This design was run with modified .lib files in place of the original ASAP7 PDK's. Gate delays, capacitances and power were changed (see the excerpt below), so these are not the results of the original ASAP7. The PDK's .lef, .gds and wire RC files are unchanged.

### config.mk
export PLATFORM = asap7
export DESIGN_NAME = sram_rr_arbiter_flat
export DESIGN_NICKNAME = d
export VERILOG_FILES = /design/src/rtl/sram_rr_arbiter_if.sv /design/src/rtl/sram_rr_arbiter.sv /design/src/flat_wrapper.sv
export SDC_FILE = /design/constraint.sdc
export NUM_CORES = 1
export LEC_CHECK = 0
export BC_NLDM_LIB_FILES = /design/modified/asap7sc7p5t_AO_RVT_FF_nldm_211120.lib /design/modified/asap7sc7p5t_INVBUF_RVT_FF_nldm_220122.lib /design/modified/asap7sc7p5t_OA_RVT_FF_nldm_211120.lib /design/modified/asap7sc7p5t_SIMPLE_RVT_FF_nldm_211120.lib /design/modified/asap7sc7p5t_SEQ_RVT_FF_nldm_220123.lib
export BUFFER_PORTS_ARGS = -buffer_cell BUFx2_ASAP7_75t_R
export CAP_MARGIN = 15
export CORE_MARGIN = 1
export CORE_UTILIZATION = 40
export CORNER = BC
export CTS_CLUSTER_SIZE = 20
export DETAILED_ROUTE_END_ITERATION = 6
export GPL_TIMING_DRIVEN = 1
export SLEW_MARGIN = 20
export SYNTH_ARGS = -nofsm -noshare
export SYNTH_HDL_FRONTEND = slang
export SYNTH_SLANG_ARGS = --single-unit
export TNS_END_PERCENT = 5
### constraint.sdc
# times in ps, capacitances in fF
create_clock -name sram_clock -period 412 [get_ports sram_clock]
set_input_delay 20.6 -clock sram_clock [delete_from_list [all_inputs] [get_ports sram_clock]]
set_output_delay 20.6 -clock sram_clock [all_outputs]
set_load 1 [all_outputs]
### src/rtl/sram_rr_arbiter_if.sv
// sram_rr_arbiter_if
//   Bundles the client-side request/response buses and the SRAM controller
//   command/return bus of sram_rr_arbiter.
//   slave  : the arbiter's view (accepts client requests, drives SRAM commands).
//   master : the environment's view (clients and SRAM controller).
//   Write requests : w_din_valid / w_din_ready / w_din ({mask,addr,data} per port)
//   Read requests  : r_din_valid / r_din_ready / r_din (address per port)
//   Read responses : r_dout_valid / r_dout_ready / r_dout (show-ahead, per port)
//   SRAM command   : sram_addr_valid / sram_ready / sram_addr / sram_data_in /
//                    sram_write_mask (0 = read)
//   SRAM return    : sram_data_out_valid / sram_data_out (in issue order)
//   rsp_orphan     : sticky flag, return data arrived with nothing outstanding
interface sram_rr_arbiter_if #(
    parameter int NUM_W  = 2,
    parameter int NUM_R  = 2,
    parameter int ADDR_W = 18,
    parameter int DATA_W = 32,
    parameter int MASK_W = 4
);
    logic [NUM_W-1:0]                        w_din_valid;
    logic [NUM_W-1:0]                        w_din_ready;
    logic [NUM_W*(MASK_W+ADDR_W+DATA_W)-1:0] w_din;
    logic [NUM_R-1:0]                        r_din_valid;
    logic [NUM_R-1:0]                        r_din_ready;
    logic [NUM_R*ADDR_W-1:0]                 r_din;
    logic [NUM_R-1:0]                        r_dout_valid;
    logic [NUM_R-1:0]                        r_dout_ready;
    logic [NUM_R*DATA_W-1:0]                 r_dout;
    logic                                    sram_addr_valid;
    logic                                    sram_ready;
    logic [ADDR_W-1:0]                       sram_addr;
    logic [DATA_W-1:0]                       sram_data_in;
    logic [MASK_W-1:0]                       sram_write_mask;
    logic [DATA_W-1:0]                       sram_data_out;
    logic                                    sram_data_out_valid;
    logic                                    rsp_orphan;

    modport slave (
        input  w_din_valid, w_din, r_din_valid, r_din, r_dout_ready,
               sram_ready, sram_data_out, sram_data_out_valid,
        output w_din_ready, r_din_ready, r_dout_valid, r_dout,
               sram_addr_valid, sram_addr, sram_data_in, sram_write_mask, rsp_orphan
    );

    modport master (
        output w_din_valid, w_din, r_din_valid, r_din, r_dout_ready,
               sram_ready, sram_data_out, sram_data_out_valid,
        input  w_din_ready, r_din_ready, r_dout_valid, r_dout,
               sram_addr_valid, sram_addr, sram_data_in, sram_write_mask, rsp_orphan
    );
endinterface

### src/rtl/sram_rr_arbiter.sv
// sram_rr_arbiter
//   Round-robin arbiter placing NUM_W write ports and NUM_R read ports onto a
//   single SRAM controller command port. Requesters are numbered 0..NUM_W-1
//   (writes) then NUM_W..NUM_W+NUM_R-1 (reads). A registered command slot
//   honours sram_ready backpressure; outstanding reads are tracked by an
//   in-order tag FIFO and returned through per-port output FIFOs whose space
//   is reserved up front by per-port credits.
//   Ports:
//     sram_clock : sole clock
//     reset      : synchronous, active-high
//     bus        : sram_rr_arbiter_if.slave (client and SRAM controller buses)
module sram_rr_arbiter #(
    parameter int NUM_W     = 2,
    parameter int NUM_R     = 2,
    parameter int ADDR_W    = 18,
    parameter int DATA_W    = 32,
    parameter int MASK_W    = 4,
    parameter int TAG_DEPTH = 8,
    parameter int OUT_DEPTH = 4
) (
    input  logic             sram_clock,
    input  logic             reset,
    sram_rr_arbiter_if.slave bus
);
    localparam int NREQ = NUM_W + NUM_R;
    localparam int GW   = (NREQ > 1) ? $clog2(NREQ) : 1;
    localparam int RW   = (NUM_R > 1) ? $clog2(NUM_R) : 1;
    localparam int TW   = (TAG_DEPTH > 1) ? $clog2(TAG_DEPTH) : 1;
    localparam int TCW  = $clog2(TAG_DEPTH + 1);
    localparam int OW   = (OUT_DEPTH > 1) ? $clog2(OUT_DEPTH) : 1;
    localparam int OCW  = $clog2(OUT_DEPTH + 1);
    localparam int WREC = MASK_W + ADDR_W + DATA_W;

    // Command register
    logic              cmd_valid;
    logic [ADDR_W-1:0] cmd_addr;
    logic [DATA_W-1:0] cmd_data;
    logic [MASK_W-1:0] cmd_mask;
    logic [GW-1:0]     last_grant;

    // Arbitration
    logic [NREQ-1:0]   elig;
    logic              slot_open;
    logic              grant_valid;
    logic [GW-1:0]     grant_idx;
    logic              grant_is_read;
    logic [RW-1:0]     grant_rport;
    logic [NUM_R-1:0]  grant_r;
    logic [WREC-1:0]   grant_wrec;
    logic [ADDR_W-1:0] grant_raddr;

    // Tag FIFO (read port id of each outstanding read, in issue order)
    logic [RW-1:0]     tag_mem [TAG_DEPTH];
    logic [TW-1:0]     tag_wr;
    logic [TW-1:0]     tag_rd;
    logic [TCW-1:0]    tag_count;
    logic              tag_full;
    logic              tag_empty;
    logic              tag_push;
    logic              tag_pop;
    logic [RW-1:0]     tag_head;

    // Per-read-port output FIFOs and credits
    logic [DATA_W-1:0] out_mem [NUM_R][OUT_DEPTH];
    logic [OW-1:0]     out_wr  [NUM_R];
    logic [OW-1:0]     out_rd  [NUM_R];
    logic [OCW-1:0]    out_cnt [NUM_R];
    logic [OCW-1:0]    credit  [NUM_R];
    logic [NUM_R-1:0]  out_push;
    logic [NUM_R-1:0]  out_pop;

    logic              orphan;

    assign tag_full  = (tag_count == TCW'(TAG_DEPTH));
    assign tag_empty = (tag_count == '0);
    assign tag_head  = tag_mem[tag_rd];
    assign tag_push  = grant_is_read;
    assign tag_pop   = bus.sram_data_out_valid && !tag_empty;

    // The slot is free if empty, or if its current command leaves this cycle.
    assign slot_open = !cmd_valid || bus.sram_ready;

    // NOTE: every variable gets a default at the top of a combinational block,
    // so no path through the block can leave it holding state (no latch).
    always_comb begin
        elig = '0;
        for (int i = 0; i < NUM_W; i++) begin
            elig[i] = bus.w_din_valid[i];
        end
        for (int j = 0; j < NUM_R; j++) begin
            elig[NUM_W+j] = bus.r_din_valid[j] && (credit[j] != '0) && !tag_full;
        end
    end

    // Rotating priority: offset k=1 is the requester right after last_grant.
    always_comb begin
        grant_valid = 1'b0;
        grant_idx   = '0;
        if (slot_open && !reset) begin
            for (int k = 1; k <= NREQ; k++) begin
                for (int i = 0; i < NREQ; i++) begin
                    if (!grant_valid && elig[i] && (((int'(last_grant) + k) % NREQ) == i)) begin
                        grant_valid = 1'b1;
                        grant_idx   = GW'(i);
                    end
                end
            end
        end
    end

    // Grant decode: one-hot ready back to the winner and its payload.
    always_comb begin
        bus.w_din_ready = '0;
        bus.r_din_ready = '0;
        grant_r         = '0;
        grant_is_read   = 1'b0;
        grant_rport     = '0;
        grant_wrec      = '0;
        grant_raddr     = '0;
        for (int i = 0; i < NUM_W; i++) begin
            if (grant_valid && (grant_idx == GW'(i))) begin
                bus.w_din_ready[i] = 1'b1;
                grant_wrec         = bus.w_din[i*WREC +: WREC];
            end
        end
        for (int j = 0; j < NUM_R; j++) begin
            if (grant_valid && (grant_idx == GW'(NUM_W + j))) begin
                bus.r_din_ready[j] = 1'b1;
                grant_r[j]         = 1'b1;
                grant_is_read      = 1'b1;
                grant_rport        = RW'(j);
                grant_raddr        = bus.r_din[j*ADDR_W +: ADDR_W];
            end
        end
    end

    // NOTE: sequential state is updated with non-blocking assignments so every
    // register samples its inputs as they stood before the clock edge.
    always_ff @(posedge sram_clock) begin
        if (reset) begin
            cmd_valid  <= 1'b0;
            cmd_addr   <= '0;
            cmd_data   <= '0;
            cmd_mask   <= '0;
            last_grant <= GW'(NREQ - 1);
        end else if (grant_valid) begin
            // A grant only happens into an open slot, so overwriting is safe.
            cmd_valid  <= 1'b1;
            last_grant <= grant_idx;
            if (grant_is_read) begin
                cmd_addr <= grant_raddr;
                cmd_data <= '0;
                cmd_mask <= '0;
            end else begin
                {cmd_mask, cmd_addr, cmd_data} <= grant_wrec;
            end
        end else if (bus.sram_ready) begin
            cmd_valid <= 1'b0;
        end
    end

    assign bus.sram_addr_valid = cmd_valid;
    assign bus.sram_addr       = cmd_addr;
    assign bus.sram_data_in    = cmd_data;
    assign bus.sram_write_mask = cmd_mask;

    // NOTE: storage arrays carry no reset; the pointers and counts that guard
    // them are reset, so stale contents are never observed.
    always_ff @(posedge sram_clock) begin
        if (tag_push) begin
            tag_mem[tag_wr] <= grant_rport;
        end
    end

    always_ff @(posedge sram_clock) begin
        if (reset) begin
            tag_wr    <= '0;
            tag_rd    <= '0;
            tag_count <= '0;
            orphan    <= 1'b0;
        end else begin
            if (tag_push) begin
                tag_wr <= (tag_wr == TW'(TAG_DEPTH - 1)) ? '0 : tag_wr + TW'(1);
            end
            if (tag_pop) begin
                tag_rd <= (tag_rd == TW'(TAG_DEPTH - 1)) ? '0 : tag_rd + TW'(1);
            end
            case ({tag_push, tag_pop})
                2'b10:   tag_count <= tag_count + TCW'(1);
                2'b01:   tag_count <= tag_count - TCW'(1);
                default: tag_count <= tag_count;
            endcase
            // Return data with nothing outstanding is dropped and flagged.
            if (bus.sram_data_out_valid && tag_empty) begin
                orphan <= 1'b1;
            end
        end
    end

    assign bus.rsp_orphan = orphan;

    always_comb begin
        out_push = '0;
        out_pop  = '0;
        for (int j = 0; j < NUM_R; j++) begin
            out_push[j] = tag_pop && (tag_head == RW'(j));
            out_pop[j]  = (out_cnt[j] != '0) && bus.r_dout_ready[j];
        end
    end

    always_ff @(posedge sram_clock) begin
        for (int j = 0; j < NUM_R; j++) begin
            if (out_push[j]) begin
                out_mem[j][out_wr[j]] <= bus.sram_data_out;
            end
        end
    end

    // Credits reserve output FIFO space at issue time, so a return can never
    // find its FIFO full.
    always_ff @(posedge sram_clock) begin
        for (int j = 0; j < NUM_R; j++) begin
            if (reset) begin
                out_wr[j]  <= '0;
                out_rd[j]  <= '0;
                out_cnt[j] <= '0;
                credit[j]  <= OCW'(OUT_DEPTH);
            end else begin
                if (out_push[j]) begin
                    out_wr[j] <= (out_wr[j] == OW'(OUT_DEPTH - 1)) ? '0 : out_wr[j] + OW'(1);
                end
                if (out_pop[j]) begin
                    out_rd[j] <= (out_rd[j] == OW'(OUT_DEPTH - 1)) ? '0 : out_rd[j] + OW'(1);
                end
                case ({out_push[j], out_pop[j]})
                    2'b10:   out_cnt[j] <= out_cnt[j] + OCW'(1);
                    2'b01:   out_cnt[j] <= out_cnt[j] - OCW'(1);
                    default: out_cnt[j] <= out_cnt[j];
                endcase
                case ({grant_r[j], out_pop[j]})
                    2'b10:   credit[j] <= credit[j] - OCW'(1);
                    2'b01:   credit[j] <= credit[j] + OCW'(1);
                    default: credit[j] <= credit[j];
                endcase
            end
        end
    end

    // Show-ahead outputs: head word is visible whenever the FIFO is non-empty.
    always_comb begin
        bus.r_dout_valid = '0;
        bus.r_dout       = '0;
        for (int j = 0; j < NUM_R; j++) begin
            bus.r_dout_valid[j]            = (out_cnt[j] != '0);
            bus.r_dout[j*DATA_W +: DATA_W] = out_mem[j][out_rd[j]];
        end
    end
endmodule

### src/flat_wrapper.sv
// flat-port wrapper written by rule: the top's interface ports become plain ports
module sram_rr_arbiter_flat 
#(
    parameter int NUM_W     = 2,
    parameter int NUM_R     = 2,
    parameter int ADDR_W    = 18,
    parameter int DATA_W    = 32,
    parameter int MASK_W    = 4,
    parameter int TAG_DEPTH = 8,
    parameter int OUT_DEPTH = 4
)
  (sram_clock, reset, bus_w_din_valid, bus_w_din, bus_r_din_valid, bus_r_din, bus_r_dout_ready, bus_sram_ready, bus_sram_data_out, bus_sram_data_out_valid, bus_w_din_ready, bus_r_din_ready, bus_r_dout_valid, bus_r_dout, bus_sram_addr_valid, bus_sram_addr, bus_sram_data_in, bus_sram_write_mask, bus_rsp_orphan);
  sram_rr_arbiter_if #(.NUM_W(NUM_W), .NUM_R(NUM_R), .ADDR_W(ADDR_W), .DATA_W(DATA_W), .MASK_W(MASK_W)) bus_i ();
  input  logic sram_clock;
  input  logic reset;
  input wire logic [$bits(bus_i.w_din_valid)-1:0] bus_w_din_valid;
  input wire logic [$bits(bus_i.w_din)-1:0] bus_w_din;
  input wire logic [$bits(bus_i.r_din_valid)-1:0] bus_r_din_valid;
  input wire logic [$bits(bus_i.r_din)-1:0] bus_r_din;
  input wire logic [$bits(bus_i.r_dout_ready)-1:0] bus_r_dout_ready;
  input wire logic [$bits(bus_i.sram_ready)-1:0] bus_sram_ready;
  input wire logic [$bits(bus_i.sram_data_out)-1:0] bus_sram_data_out;
  input wire logic [$bits(bus_i.sram_data_out_valid)-1:0] bus_sram_data_out_valid;
  output wire logic [$bits(bus_i.w_din_ready)-1:0] bus_w_din_ready;
  output wire logic [$bits(bus_i.r_din_ready)-1:0] bus_r_din_ready;
  output wire logic [$bits(bus_i.r_dout_valid)-1:0] bus_r_dout_valid;
  output wire logic [$bits(bus_i.r_dout)-1:0] bus_r_dout;
  output wire logic [$bits(bus_i.sram_addr_valid)-1:0] bus_sram_addr_valid;
  output wire logic [$bits(bus_i.sram_addr)-1:0] bus_sram_addr;
  output wire logic [$bits(bus_i.sram_data_in)-1:0] bus_sram_data_in;
  output wire logic [$bits(bus_i.sram_write_mask)-1:0] bus_sram_write_mask;
  output wire logic [$bits(bus_i.rsp_orphan)-1:0] bus_rsp_orphan;
  assign bus_i.w_din_valid = bus_w_din_valid;
  assign bus_i.w_din = bus_w_din;
  assign bus_i.r_din_valid = bus_r_din_valid;
  assign bus_i.r_din = bus_r_din;
  assign bus_i.r_dout_ready = bus_r_dout_ready;
  assign bus_i.sram_ready = bus_sram_ready;
  assign bus_i.sram_data_out = bus_sram_data_out;
  assign bus_i.sram_data_out_valid = bus_sram_data_out_valid;
  assign bus_w_din_ready = bus_i.w_din_ready;
  assign bus_r_din_ready = bus_i.r_din_ready;
  assign bus_r_dout_valid = bus_i.r_dout_valid;
  assign bus_r_dout = bus_i.r_dout;
  assign bus_sram_addr_valid = bus_i.sram_addr_valid;
  assign bus_sram_addr = bus_i.sram_addr;
  assign bus_sram_data_in = bus_i.sram_data_in;
  assign bus_sram_write_mask = bus_i.sram_write_mask;
  assign bus_rsp_orphan = bus_i.rsp_orphan;
  sram_rr_arbiter #(.NUM_W(NUM_W), .NUM_R(NUM_R), .ADDR_W(ADDR_W), .DATA_W(DATA_W), .MASK_W(MASK_W), .TAG_DEPTH(TAG_DEPTH), .OUT_DEPTH(OUT_DEPTH)) u_core (.sram_clock(sram_clock), .reset(reset), .bus(bus_i));
endmodule
### asap7_excerpts/config.mk
# Some lines of asap7/config.mk
# A value set with ?= is a default, which the design's own settings replace.
export DONT_USE_CELLS          = *x1p*_ASAP7* *xp*_ASAP7*
export DONT_USE_CELLS          += SDF* ICG*
export PLACE_DENSITY ?= 0.60
export MIN_ROUTING_LAYER       ?= M2
export MIN_CLK_ROUTING_LAYER   ?= M4
export MAX_ROUTING_LAYER       ?= M7
### asap7_excerpts/tech.lef
# Some lines of asap7/lef/asap7_tech_1x_201209.lef
LAYER M1
  TYPE ROUTING ;
  DIRECTION VERTICAL ;
  PITCH 0.036 ;
  WIDTH 0.018 ;
END M1
LAYER M2
  TYPE ROUTING ;
  DIRECTION HORIZONTAL ;
  WIDTH 0.018 ;
  PITCH 0.045 0.036 ;
END M2
LAYER M3
  TYPE ROUTING ;
  DIRECTION VERTICAL ;
  PITCH 0.036 ;
  WIDTH 0.018 ;
END M3
LAYER M4
  TYPE ROUTING ;
  DIRECTION HORIZONTAL ;
  PITCH 0.048 ;
  WIDTH 0.024 ;
END M4
LAYER M5
  TYPE ROUTING ;
  DIRECTION VERTICAL ;
  PITCH 0.048 ;
  WIDTH 0.024 ;
END M5
LAYER M6
  TYPE ROUTING ;
  DIRECTION HORIZONTAL ;
  PITCH 0.064 ;
  WIDTH 0.032 ;
END M6
LAYER M7
  TYPE ROUTING ;
  DIRECTION VERTICAL ;
  PITCH 0.064 ;
  WIDTH 0.032 ;
  TYPE ROUTING ;
  DIRECTION VERTICAL ;
END M7
# Some lines of asap7/lef/asap7sc7p5t_28_R_1x_220121a.lef
SITE asap7sc7p5t
  CLASS CORE ;
  SIZE 0.054 BY 0.270 ;
END asap7sc7p5t
### asap7_excerpts/setRC.tcl
# Some lines of asap7/setRC.tcl
# kohm/um and fF/um, for estimates until the routed wires are extracted.
set_layer_rc -layer M2 -resistance 4.62311E-02 -capacitance 1.84542E-01
set_layer_rc -layer M3 -resistance 3.63251E-02 -capacitance 1.53955E-01
set_layer_rc -layer M4 -resistance 2.03083E-02 -capacitance 1.89434E-01
set_layer_rc -layer M5 -resistance 1.93005E-02 -capacitance 1.71593E-01
set_layer_rc -layer M6 -resistance 1.18619E-02 -capacitance 1.76146E-01
set_layer_rc -layer M7 -resistance 1.25311E-02 -capacitance 1.47030E-01
set_wire_rc -signal -resistance 3.23151E-02 -capacitance 1.73323E-01
set_wire_rc -clock -resistance 5.13971E-02 -capacitance 1.44549E-01
### asap7_excerpts/modified/cells.lib
/* modified .lib: these are not the original PDK's values */
/* An excerpt, not the whole library; the values are the modified ones that the flow read. Cells:
   for some kinds of gate, the type with the most total area after synthesis of run 1. Some cells of
   the worst setup path after layout of run 1 are included. Delay tables are given for some arcs of
   that path, cut to the rows and columns near its slews and loads. Of an arc's conditions, only
   those that set its delay on the path are kept. The other tables are samples, cut to their first
   index points. Units and nominal conditions, the same in each file, are given once. Other cells,
   attributes and tables are omitted. */
/* /design/modified/asap7sc7p5t_AO_RVT_FF_nldm_211120.lib (modified) */
library (asap7sc7p5t_AO_RVT_FF_nldm_211120) {
  delay_model : table_lookup;
  capacitive_load_unit (1,ff);
  leakage_power_unit : "1pW";
  time_unit : "1ps";
  voltage_unit : "1V";
  nom_voltage : 0.77;
  lu_table_template (delay_template_7x7_x1) {
    variable_1 : input_net_transition;
    variable_2 : total_output_net_capacitance;
  }
  power_lut_template (power_template_7x7_x1) {
    variable_1 : input_transition_time;
    variable_2 : total_output_net_capacitance;
  }
  cell (AO21x1_ASAP7_75t_R) {
    area : 0.08748;
    leakage_power () {
      value : 208.318;
    }
    pin (Y) {
      direction : output;
      function : "(A1 * A2) + (B)";
      internal_power () {
        related_pin : "B";
        when : "(!A1 * !A2)";
        rise_power (power_template_7x7_x1) {
          index_1 ("5, 10, 20");
          index_2 ("0.72, 1.44, 2.88");
          values ( \
            "0.142002, 0.148682, 0.154476", \
            "0.135183, 0.140681, 0.146677", \
            "0.131191, 0.136174, 0.142507" \
          );
        }
      }
    }
    pin (A1) {
      direction : input;
      capacitance : 0.638608;
    }
    pin (A2) {
      direction : input;
      capacitance : 0.653198;
    }
    pin (B) {
      direction : input;
      capacitance : 0.653497;
    }
  }
  cell (AO21x2_ASAP7_75t_R) {
    area : 0.10206;
    pin (Y) {
      direction : output;
      function : "(A1 * A2) + (B)";
      timing () {
        related_pin : "B";
        timing_sense : positive_unate;
        timing_type : combinational;
        when : "(!A1 * A2)";
        cell_fall (delay_template_7x7_x1) {
          index_1 ("5, 10, 20");
          index_2 ("2.88, 5.76");
          values ( \
            "27.8937, 33.4681", \
            "29.4268, 34.9966", \
            "32.4402, 37.9978" \
          );
        }
      }
    }
    pin (A1) {
      direction : input;
      capacitance : 0.638224;
    }
    pin (A2) {
      direction : input;
      capacitance : 0.654625;
    }
    pin (B) {
      direction : input;
      capacitance : 0.654885;
    }
  }
  cell (AO32x1_ASAP7_75t_R) {
    area : 0.11664;
    pin (Y) {
      direction : output;
      function : "(A1 * A2 * A3) + (B1 * B2)";
      timing () {
        related_pin : "B1";
        timing_sense : positive_unate;
        timing_type : combinational;
        when : "(A1 * A2 * !A3 * B2)";
        cell_fall (delay_template_7x7_x1) {
          index_1 ("40, 80");
          index_2 ("2.88, 5.76");
          values ( \
            "49.9419, 59.8331", \
            "60.7218, 70.6674" \
          );
        }
      }
    }
    pin (A1) {
      direction : input;
      capacitance : 0.572611;
    }
    pin (A2) {
      direction : input;
      capacitance : 0.483829;
    }
    pin (A3) {
      direction : input;
      capacitance : 0.532971;
    }
    pin (B1) {
      direction : input;
      capacitance : 0.500486;
    }
    pin (B2) {
      direction : input;
      capacitance : 0.456382;
    }
  }
}
/* /design/modified/asap7sc7p5t_INVBUF_RVT_FF_nldm_220122.lib (modified) */
library (asap7sc7p5t_INVBUF_RVT_FF_nldm_211120) {
  lu_table_template (delay_template_7x7_x1) {
    variable_1 : input_net_transition;
    variable_2 : total_output_net_capacitance;
  }
  cell (BUFx2_ASAP7_75t_R) {
    area : 0.0729;
    leakage_power () {
      value : 212.228;
    }
    pin (Y) {
      direction : output;
      function : "A";
      timing () {
        related_pin : "A";
        timing_sense : positive_unate;
        timing_type : combinational;
        cell_rise (delay_template_7x7_x1) {
          index_1 ("20, 40, 80");
          index_2 ("1.44, 2.88, 5.76");
          values ( \
            "12.1465, 13.7741, 16.6803", \
            "14.7806, 16.4606, 19.3764", \
            "18.1788, 19.9521, 22.936" \
          );
        }
      }
    }
    pin (A) {
      direction : input;
      capacitance : 0.750155;
    }
  }
  cell (INVx1_ASAP7_75t_R) {
    area : 0.04374;
    leakage_power () {
      value : 60.9923;
    }
    pin (Y) {
      direction : output;
      function : "!A";
    }
    pin (A) {
      direction : input;
      capacitance : 0.970877;
    }
  }
  cell (INVx2_ASAP7_75t_R) {
    area : 0.05832;
    pin (Y) {
      direction : output;
      function : "!A";
      timing () {
        related_pin : "A";
        timing_sense : negative_unate;
        timing_type : combinational;
        cell_rise (delay_template_7x7_x1) {
          index_1 ("10, 20");
          index_2 ("5.76, 11.52, 23.04, 46.08");
          values ( \
            "15.9062, 25.7534, 45.3078, 84.3269", \
            "20.4322, 30.2749, 49.7234, 88.6754" \
          );
        }
      }
    }
    pin (A) {
      direction : input;
      capacitance : 1.87504;
    }
  }
}
/* /design/modified/asap7sc7p5t_OA_RVT_FF_nldm_211120.lib (modified) */
library (asap7sc7p5t_OA_RVT_FF_nldm_211120) {
  lu_table_template (delay_template_7x7_x1) {
    variable_1 : input_net_transition;
    variable_2 : total_output_net_capacitance;
  }
  cell (OA21x2_ASAP7_75t_R) {
    area : 0.10206;
    leakage_power () {
      value : 248.625;
    }
    pin (Y) {
      direction : output;
      function : "(A1 * B) + (A2 * B)";
      timing () {
        related_pin : "A1";
        timing_sense : positive_unate;
        timing_type : combinational;
        cell_rise (delay_template_7x7_x1) {
          index_1 ("5, 10, 20");
          index_2 ("1.44, 2.88");
          values ( \
            "14.0443, 16.3166", \
            "15.3566, 17.6295", \
            "17.8726, 20.1221" \
          );
        }
      }
    }
    pin (A1) {
      direction : input;
      capacitance : 0.785313;
    }
    pin (A2) {
      direction : input;
      capacitance : 0.823582;
    }
    pin (B) {
      direction : input;
      capacitance : 0.808128;
    }
  }
}
/* /design/modified/asap7sc7p5t_SIMPLE_RVT_FF_nldm_211120.lib (modified) */
library (asap7sc7p5t_SIMPLE_RVT_FF_nldm_250407) {
  lu_table_template (delay_template_7x7) {
    variable_1 : input_net_transition;
    variable_2 : total_output_net_capacitance;
  }
  power_lut_template (power_template_7x7) {
    variable_1 : input_transition_time;
    variable_2 : total_output_net_capacitance;
  }
  cell (AND3x1_ASAP7_75t_R) {
    area : 0.08748;
    cell_leakage_power : 100.592;
    leakage_power () {
      value : 100.592;
    }
    pin (Y) {
      direction : output;
      function : "(A * B * C)";
    }
    pin (A) {
      direction : input;
      capacitance : 0.666388;
    }
    pin (B) {
      direction : input;
      capacitance : 0.624696;
    }
    pin (C) {
      direction : input;
      capacitance : 0.658325;
    }
  }
  cell (AND3x4_ASAP7_75t_R) {
    area : 0.20412;
    pin (Y) {
      direction : output;
      function : "(A * B * C)";
      timing () {
        related_pin : "B";
        timing_sense : positive_unate;
        timing_type : combinational;
        cell_fall (delay_template_7x7) {
          index_1 ("20, 40, 80, 160");
          index_2 ("5.76, 11.52, 23.04");
          values ( \
            "19.9109, 23.0421, 28.5676", \
            "24.5661, 27.7373, 33.2816", \
            "31.405, 34.7432, 40.4048", \
            "41.282, 44.8333, 50.7116" \
          );
        }
      }
    }
    pin (A) {
      direction : input;
      capacitance : 1.10697;
    }
    pin (B) {
      direction : input;
      capacitance : 1.06152;
    }
    pin (C) {
      direction : input;
      capacitance : 1.09771;
    }
  }
  cell (FAx1_ASAP7_75t_R) {
    area : 0.20412;
    cell_leakage_power : 350.486;
    leakage_power () {
      value : 350.486;
    }
    pin (CON) {
      direction : output;
      function : "(!A * !B) + (!A * !CI) + (!B * !CI)";
      timing () {
        related_pin : "A";
        timing_sense : negative_unate;
        timing_type : combinational;
        cell_rise (delay_template_7x7) {
          index_1 ("5, 10, 20");
          index_2 ("0.72, 1.44");
          values ( \
            "15.7316, 19.9651", \
            "17.2484, 21.4962", \
            "20.0231, 24.2706" \
          );
        }
      }
    }
    pin (SN) {
      direction : output;
      function : "(A * B * !CI) + (A * !B * CI) + (!A * B * CI) + (!A * !B * !CI)";
    }
    pin (A) {
      direction : input;
      capacitance : 2.59497;
    }
    pin (B) {
      direction : input;
      capacitance : 2.84731;
    }
    pin (CI) {
      direction : input;
      capacitance : 2.09714;
    }
  }
  cell (NAND2x1_ASAP7_75t_R) {
    area : 0.08748;
    cell_leakage_power : 139.474;
    leakage_power () {
      value : 139.474;
    }
    pin (Y) {
      direction : output;
      function : "(!A) + (!B)";
      timing () {
        related_pin : "A";
        timing_sense : negative_unate;
        timing_type : combinational;
        cell_rise (delay_template_7x7) {
          index_1 ("5, 10, 20");
          index_2 ("0.72, 1.44");
          values ( \
            "7.91004, 9.95234", \
            "9.58186, 11.6364", \
            "12.5402, 14.9847" \
          );
        }
      }
    }
    pin (A) {
      direction : input;
      capacitance : 1.08977;
    }
    pin (B) {
      direction : input;
      capacitance : 1.09136;
    }
  }
  cell (NOR2x1_ASAP7_75t_R) {
    area : 0.08748;
    cell_leakage_power : 122.939;
    leakage_power () {
      value : 122.939;
    }
    pin (Y) {
      direction : output;
      function : "(!A * !B)";
      timing () {
        related_pin : "A";
        timing_sense : negative_unate;
        timing_type : combinational;
        cell_rise (delay_template_7x7) {
          index_1 ("5, 10");
          index_2 ("0.72, 1.44, 2.88");
          values ( \
            "5.56019, 7.10824, 10.136", \
            "6.55892, 8.15638, 11.1993" \
          );
        }
      }
      internal_power () {
        related_pin : "B";
        rise_power (power_template_7x7) {
          index_1 ("5, 10");
          index_2 ("0.72, 1.44");
          values ( \
            "0.559466, 0.572395", \
            "0.545091, 0.555813" \
          );
        }
      }
    }
    pin (A) {
      direction : input;
      capacitance : 1.50343;
    }
    pin (B) {
      direction : input;
      capacitance : 1.52378;
    }
  }
  cell (OR3x1_ASAP7_75t_R) {
    area : 0.08748;
    cell_leakage_power : 120.131;
    leakage_power () {
      value : 120.131;
    }
    pin (Y) {
      direction : output;
      function : "(A) + (B) + (C)";
      timing () {
        related_pin : "B";
        timing_sense : positive_unate;
        timing_type : combinational;
        cell_fall (delay_template_7x7) {
          index_1 ("20, 40, 80, 160");
          index_2 ("0.72, 1.44, 2.88, 5.76");
          values ( \
            "25.6213, 28.5348, 33.3937, 41.8257", \
            "29.6258, 32.6351, 37.6532, 46.2377", \
            "35.8496, 39.0062, 44.1311, 52.8269", \
            "46.0132, 49.3838, 54.7113, 63.6261" \
          );
        }
      }
    }
    pin (A) {
      direction : input;
      capacitance : 0.843267;
    }
    pin (B) {
      direction : input;
      capacitance : 0.791011;
    }
    pin (C) {
      direction : input;
      capacitance : 0.833686;
    }
  }
  cell (XNOR2x2_ASAP7_75t_R) {
    area : 0.16038;
    cell_leakage_power : 205.305;
    leakage_power () {
      value : 205.305;
    }
    pin (Y) {
      direction : output;
      function : "(A * B) + (!A * !B)";
      timing () {
        related_pin : "A";
        timing_sense : non_unate;
        timing_type : combinational;
        cell_rise (delay_template_7x7) {
          index_1 ("5, 10, 20");
          index_2 ("1.44, 2.88, 5.76");
          values ( \
            "26.5412, 29.4435, 34.6541", \
            "28.0201, 30.9293, 36.1347", \
            "30.6085, 33.514, 38.7328" \
          );
        }
      }
    }
    pin (A) {
      direction : input;
      capacitance : 1.53678;
    }
    pin (B) {
      direction : input;
      capacitance : 1.44036;
    }
  }
}
/* /design/modified/asap7sc7p5t_SEQ_RVT_FF_nldm_220123.lib (modified) */
library (asap7sc7p5t_SEQ_RVT_FF_nldm_220123) {
  lu_table_template (delay_template_7x7) {
    variable_1 : input_net_transition;
    variable_2 : total_output_net_capacitance;
  }
  power_lut_template (passive_power_template_7x1) {
    variable_1 : input_transition_time;
  }
  cell (DFFHQNx1_ASAP7_75t_R) {
    area : 0.2916;
    leakage_power () {
      value : 278.791;
    }
    pin (QN) {
      direction : output;
      function : "IQN";
      timing () {
        related_pin : "CLK";
        timing_sense : non_unate;
        timing_type : rising_edge;
        cell_fall (delay_template_7x7) {
          index_1 ("10, 20");
          index_2 ("1.44, 2.88, 5.76");
          values ( \
            "49.2586, 56.8854, 68.5793", \
            "52.8437, 60.4625, 72.1602" \
          );
        }
      }
    }
    pin (CLK) {
      direction : input;
      capacitance : 0.615972;
      internal_power () {
        when : "(!D * !QN)";
        fall_power (passive_power_template_7x1) {
          index_1 ("5, 10, 20");
          values ( \
            "0.525555, 0.521313, 0.517537" \
          );
        }
      }
    }
    pin (D) {
      direction : input;
      capacitance : 0.733193;
    }
    ff (IQN,IQNN) {
      clocked_on : "CLK";
      next_state : "!D";
    }
  }
}
(results with the modified .lib)
# Use of the excerpt's cells after synthesis of run 1

Instances and area:

| cell type        | number | total area (µm²) |
|---|---|---|
| DFFHQNx1         | 355    | 103.518 |
| AO21x1           | 305    | 26.681 |
| NOR2x1           | 231    | 20.208 |
| NAND2x1          | 191    | 16.709 |
| OA21x2           | 110    | 11.227 |
| INVx1            | 218    | 9.535 |
| BUFx2            | 125    | 9.112 |
| AND3x1           | 21     | 1.837 |
| OR3x1            | 21     | 1.837 |
| XNOR2x2          | 11     | 1.764 |
| FAx1             | 2      | 0.408 |
| AO32x1           | 2      | 0.233 |
| AND3x4           | 1      | 0.204 |
| INVx2            | 2      | 0.117 |
| AO21x2           | 1      | 0.102 |
| other types (22) | 226    | 29.933 |
| all cells        | 1,822  | 233.426 |

# Cell delays on the worst setup path of the routed design of run 1

With extracted wires. A load is pins plus wire; the timer also models wire resistance, so a delay can differ from the table's value at that load.

Path kind: reg2reg
Launch clock arrival: 52.5 ps

Arcs:

| cell type | arc       | edge in and out | wire delay to the input (ps) | input slew (ps) | load (fF) | arc delay (ps) | arrival at the output (ps) |
|---|---|---|---|---|---|---|---|
| DFFHQNx1  | CLK -> QN | rise -> fall    | 0.0                          | 10.1            | 4.26      | 62.3           | 114.8 |
| AND3x4    | B -> Y    | fall -> fall    | 0.5                          | 43.1            | 6.14      | 25.2           | 140.5 |
| AO221x1   | B1 -> Y   | fall -> fall    | 0.3                          | 10.4            | 6.13      | 47.4           | 188.2 |
| AO32x1    | B1 -> Y   | fall -> fall    | 0.4                          | 48.9            | 4.78      | 58.7           | 247.3 |
| OR3x1     | B -> Y    | fall -> fall    | 0.3                          | 40.0            | 1.71      | 33.5           | 281.1 |
| AO21x2    | B -> Y    | fall -> fall    | 0.1                          | 17.1            | 2.97      | 31.6           | 312.8 |
| INVx2     | A -> Y    | fall -> rise    | 0.4                          | 16.8            | 16.46     | 33.9           | 347.1 |
| AO222x2   | A2 -> Y   | rise -> rise    | 7.1                          | 74.3            | 1.20      | 40.5           | 394.8 |
| AO221x1   | C -> Y    | rise -> rise    | 0.2                          | 15.4            | 1.46      | 25.4           | 420.4 |
| BUFx2     | A -> Y    | rise -> rise    | 0.2                          | 20.8            | 0.92      | 11.6           | 432.2 |

Data arrival time: 432.3 ps
Data required time: 451.8 ps
Setup slack: 19.5 ps

(results with the modified .lib)
==> results of run 1 <==
## cells by family after synthesis
group,after synthesis
compound gates,584
xor+xnor,14
fa+ha+maj,2
buf+inv,350
flops,355
simple gates,517
## through the flow
step / hold slack (ps) / area (um^2)
after global placement: 35.6 / 256
after floorplan: 21.5 / 233
after global routing: 0.241 / 290
after CTS: 0.00901 / 290
final: 0.537 / 290
after detailed placement: 35.6 / 256
## flip-flops by register name, summed over array words and instances (netlist names), 4 cells and up, named ones only
register                    count
u_core.out_wr                   4
u_core.tag_mem                  8
u_core.bus.sram_addr           18
u_core.tag_count                4
u_core.bus.sram_data_in        32
u_core.out_cnt                  6
u_core.out_mem                256
u_core.credit                   6
u_core.out_rd                   4
u_core.bus.sram_write_mask      4
## cell type report
cell class	instances	area share (%)
Clock inverter	1	0.121
Sequential cell	355	35.7
Clock buffer	29	2.46
Timing Repair Buffer	716	18.3
Inverter	221	3.36
Tap cell	178	1.79
Multi-Input combinational cell	1117	38.2
## final timing paths
| check | from | endpoint | slack (ps) | cells past startpoint |
|---|---|---|---|---|
| worst min register to register | u_core.tag_rd[1]$_SDFFE_PP0P_ | flop | 50 | 2 |
| worst max register to register | u_core.tag_count[1]$_SDFFE_PP0P_ | u_core.bus.sram_addr[15]$_SDFFE_PP0P_ | 19 | 9 |
| worst max-delay path | u_core.tag_count[1]$_SDFFE_PP0P_ | u_core.bus.sram_addr[15]$_SDFFE_PP0P_ | 19 | 9 |
| worst min-delay path | reset | u_core.credit[1][1]$_SDFFCE_PN0P_ | 0.5 | 4 |
## synth_stat cells, drive strengths merged
library cell and instances:
NAND2 191, XOR2 3, AOI21 3, AO31 1, OA211 75, AO21 306, OAI21 4, NOR2 231
OR3 21, OA22 2, INV 221, DFFHQN 355, AOI211 2, OA21 110, AND2 16, AO222 54
AND3 22, AOI22 1, BUF 129, AO32 2, AOI221 2, OR4 9, OAI22 1, FA 2
XNOR2 11, OR2 9, NOR3 5, OR5 1, NAND3 1, AND4 11, AO221 21
## worst min-delay path, cell delays in order
cell and delay (ps):
BUFx2 7, BUFx2 8, BUFx2 16, AOI211x1 14
## what timing repair did
item | in CTS | in global routing
setup buffers | 0 | 0
setup endpoints to repair | 0 | 0
hold endpoints to repair | 322 | 9
hold buffers | 359 | 5
## power by group through the flow
| stage | Clock, uW | Sequential, uW | Combinational (uW) |
|---|---|---|---|
| floorplan | 0 | 1800 | 1550 |
| global placement | 0 | 1830 | 1960 |
| detailed placement | 0 | 1830 | 1970 |
| CTS | 979 | 1810 | 2110 |
| global route | 1010 | 1820 | 2210 |
| finish | 967 | 1800 | 2110 |
## per-layer routing
layer	vias up	global-route usage (%)	part of all wire [%]
M7	-	0	0
M6	4	0	0
M5	4	2.30	4.4
M4	202	3.51	11
M3	1010	20.1	48
M2	9630	21.6	37
M1	7306	-	-
==> qor.csv, run 1 <==
metric,value,unit
status,completed,
critical_path.cell_chain,AND3x4 -> AO221x1 -> AO32x1 -> OR3x1 -> AO21x2 -> INVx2 -> AO222x2 -> AO221x1 -> BUFx2,
fin_crit_sh,95.3,%
syn-num-nets,2010,
critPathRequiredTime,452,ps
start_util,40.3,%
ios,312,
via_count,18200,
maxCapViolations,0,
clock_sinks,355,
yosysTopAreaCell,DFFHQNx1,
vdd_drop_max,0.00539,V
synthSimpleGateAreaFrac,19.8,%
drtAntennaViolNets,0,
synth_compound_area_share,26.5,%
setup_tns,0,ps
tightest_slew,194,ps
max_stage_delay,62,ps
cts_made_buffers,21,
final_cell_mix,"BUFx2 (682), DFFHQNx1 (353), AO21x1 (305)",
pwr_density_cell,16800,nW/um^2
die_w,26.2,um
ctsResizeCount,0,
worst_ep_arrival_time,432,ps
seq_area_frac_synth,44.3,%
utilization,50.1,%
grtUsageTotal,9.77,%
drt_iter0_drc,391,
cts.path.max_buffers,3,
gp_congestion,0.571,
syn_to_final_growth,24.2,%
clock_latency,54,ps
fmax,2550,MHz
final_nets,2620,
relSlewSlack,39.4,%
skew,7.62,ps
yosys_warnings,1,
multi_input_area,111,um^2
firstDrtPassIters,4,
cpMaxStageDelayCell,DFFHQNx1,
switching_share,38.0,%
cellLeakagePower,0.393,uW
synthTopCellsByArea,"DFFHQNx1 (44%), AO21x1 (11%), NOR2x1 (8.7%), NAND2x1 (7.2%), OA21x2 (4.8%)",
power.internal,3020,uW
yosys.cell_types.count,37,
overflow,0,
ctsHtreeMaxLevel,1,
drv_slew,0,
wl,5690,um
worstSetupPathType,reg2reg,
die-area,684,um^2
clkSlewWorstSetupHoldPaths,13,ps
finalSetupViolCount,0,
final_common_cell,BUFx2,
grt_pass1_wl,8680,um
final_cells,2617,
start_kind,flop,
drc,0,
holdCritPathClass,in2reg,
root_buffer,BUFx8,
cp_top_family,compound AO/OA/AOI/OAI gates,
regArea,104,um^2
totalPowerFinal,4880,uW
hold_violations,0,
post-dp-hpwl,3690,um
yosysTopAreaCellShare,44.3,%
crit_buf_inv,2,
endpoint_kind,flop,
syn_area,233,um^2
die_h,26.2,um
switching_power,1850,uW
route.m3.wl,2710,um
clkPwrFrac,19.8,%
seqPwrFrac,37.0,%
coreArea,579,um^2
synth_xor_area_share,0.962,%
tritoncts,done,
post-place-ws,37.6,ps
netlist_instances,1822,
critPathMostFrequentCell,AO221x1,
wl_m2,2120,um
fill_cells,2847,
synth_fa_ha_area_share,0.175,%
ys_ff_latch,355,
drive_gt1_share,42.7,%
path_max_fanout,20,
fin_crit,393,ps
pwr-share-comb,43.2,%
rows,89,
port_buffers,311,
grt_pass1_vias,17000,
dr_wl_m4,612,um
grt_max_degree,63,
vias_per_cell,6.94,
syn_avg_cell_area,0.128,um^2
rsz0062_at_grt,no,
dp_cells,2223,
worst_slack,19.5,ps
num_antenna_cells,0,
wl_per_cell,2.17,um
synth_comb_area_leader,compound AO/OA/AOI/OAI gates,
No activity file was read; power rests on OpenSTA's default activity.
==> run 2: changes to the inputs <==
==> constraint.sdc (replaced) <==
# times in ps, capacitances in fF
create_clock -name sram_clock -period 412 [get_ports sram_clock]
set_input_delay 41.2 -clock sram_clock [delete_from_list [all_inputs] [get_ports sram_clock]]
set_output_delay 41.2 -clock sram_clock [all_outputs]
set_load 1 [all_outputs]
(results with the modified .lib)
==> qor.csv, run 2 (synthesis results as in run 1) <==
metric,value,unit,change
port_buffers,311,,unchanged
cellLeakagePower,0.355,uW,-9.5%
path_max_fanout,25,,+25%
worstSetupPathType,reg2out,,
grt_pass1_wl,7970,um,-8.2%
status,completed,,
grtUsageTotal,8.97,%,-0.80 points
utilization,45.9,%,-4.2 points
hold_violations,0,,unchanged
fin_crit,402,ps,+9.13 ps
rsz0062_at_grt,no,,
critPathRequiredTime,371,ps,-81 ps
critical_path.cell_chain,AND3x4 -> AO221x2 -> AO32x2 -> OR3x1 -> AO21x2 -> INVx2 -> BUFx3 -> BUFx2,,
largest_register_ffs,256,,unchanged
crit_buf_inv,3,,+1
vdd_drop_max,0.00513,V,-4.8%
firstDrtPassIters,4,,unchanged
holdCritPathClass,in2reg,,
relSlewSlack,57.4,%,+18 points
pwr_density_cell,17800,nW/um^2,+6.1%
clock_sinks,355,,unchanged
route.m3.wl,2430,um,-10%
endpoint_kind,output port,,
drt_iter0_drc,364,,-6.9%
final_common_cell,DFFHQNx1,,
drv_slew,0,,unchanged
num_antenna_cells,0,,unchanged
die_w,26.2,um,unchanged
cp_top_family,compound AO/OA/AOI/OAI gates,,
overflow,0,,unchanged
wl_per_cell,2.31,um,+6.3%
clock_latency,54,ps,about the same
gp_congestion,0.575,,+0.75%
cpMaxStageDelayCell,DFFHQNx1,,
drive_gt1_share,33.6,%,-9.1 points
vias_per_cell,7.22,,+4.0%
start_kind,flop,,
via_count,16400,,-9.5%
root_buffer,BUFx8,,
fin_crit_sh,97.5,%,+2.2 points
setup_tns,0,ps,unchanged
finalSetupViolCount,0,,unchanged
max_stage_delay,62,ps,about the same
drtAntennaViolNets,0,,unchanged
wl_m2,2040,um,-3.7%
ios,312,,unchanged
syn_to_final_growth,13.8,%,
fmax,2490,MHz,-2.3%
clkSlewWorstSetupHoldPaths,11,ps,-2 ps
ctsHtreeMaxLevel,1,,unchanged
drc,0,,unchanged
coreArea,579,um^2,unchanged
final_cell_mix,"DFFHQNx1 (352), BUFx2 (341), AO21x1 (305)",,
tritoncts,done,,
final_nets,2280,,-13%
skew,6.89,ps,-0.731 ps
grt_pass1_vias,15200,,-10%
grt_max_degree,56,,-11%
rows,89,,unchanged
post-dp-hpwl,3720,um,+0.64%
die-area,684,um^2,unchanged
maxCapViolations,0,,unchanged
start_util,40.3,%,unchanged
cts.path.max_buffers,3,,unchanged
dr_wl_m4,543,um,-11%
die_h,26.2,um,unchanged
wl,5260,um,-7.5%
worst_ep_arrival_time,360,ps,-72 ps
tightest_slew,136,ps,-57.4 ps
cts_made_buffers,21,,unchanged
[run 2: area by class of cell]
class                           count  area (um^2)
Clock buffer                       29         7.13
Clock inverter                      1        0.350
Fill cell                        2875          313
Inverter                          221         9.74
Multi-Input combinational cell   1117          111
Sequential cell                   355          104
Tap cell                          178         5.19
Timing Repair Buffer              376         28.6
[run 2: path summary, 6_finish.rpt]
| kind | startpoint | endpoint | slack (ps) | depth (start not counted) |
|---|---|---|---|---|
| setup / recovery | u_core.tag_count[1]$_SDFFE_PP0P_ | bus_r_din_ready[0] | 10 | 8 |
| hold / removal | bus_sram_data_out[14] | u_core.out_mem[0][46]$_DFFE_PP_ | 1 | 2 |
| setup reg to reg | u_core.tag_count[1]$_SDFFE_PP0P_ | u_core.bus.sram_data_in[24]$_SDFFE_PP0P_ | 32 | 8 |
| hold reg to reg | u_core.out_mem[0][25]$_DFFE_PP_ | u_core.out_mem[0][25]$_DFFE_PP_ | 55 | 2 |
[run 2: stage by stage]
step	hold slack (ps)	cell area (um^2)	std cells	power, uW	setup WS [ps]
finish	1.28	266	2277	4740	10.4
detailed placement	54.8	256	2222	3810	24.0
CTS	0.156	264	2262	4780	3.78
global route	0.133	266	2277	4910	0.484
global placement	54.2	256	2222	3800	28.8
floorplan	42.1	233	1822	3350	53.3
[run 2: report_power, final]
part	internal [uW]	switching (uW)
Combinational	1060	903
Clock	436	530
Sequential	1440	369
[run 2: layer usage]
metal | GRT usage (%) | vias up | part of all wire [%]
M1 | - | 6626 | -
M2 | 20.0 | 8797 | 39
M3 | 17.7 | 791 | 46
M4 | 3.99 | 220 | 10
M5 | 2.27 | 2 | 4.7
M6 | 0 | 0 | 0
M7 | 0 | - | 0
[run 2: repair_timing]
item                                    CTS  global route
gates resized for setup                   4             0
endpoints found under the hold margin    18            19
endpoints found under the setup margin    3             2
setup buffers                             0             2
hold buffers                             10            13
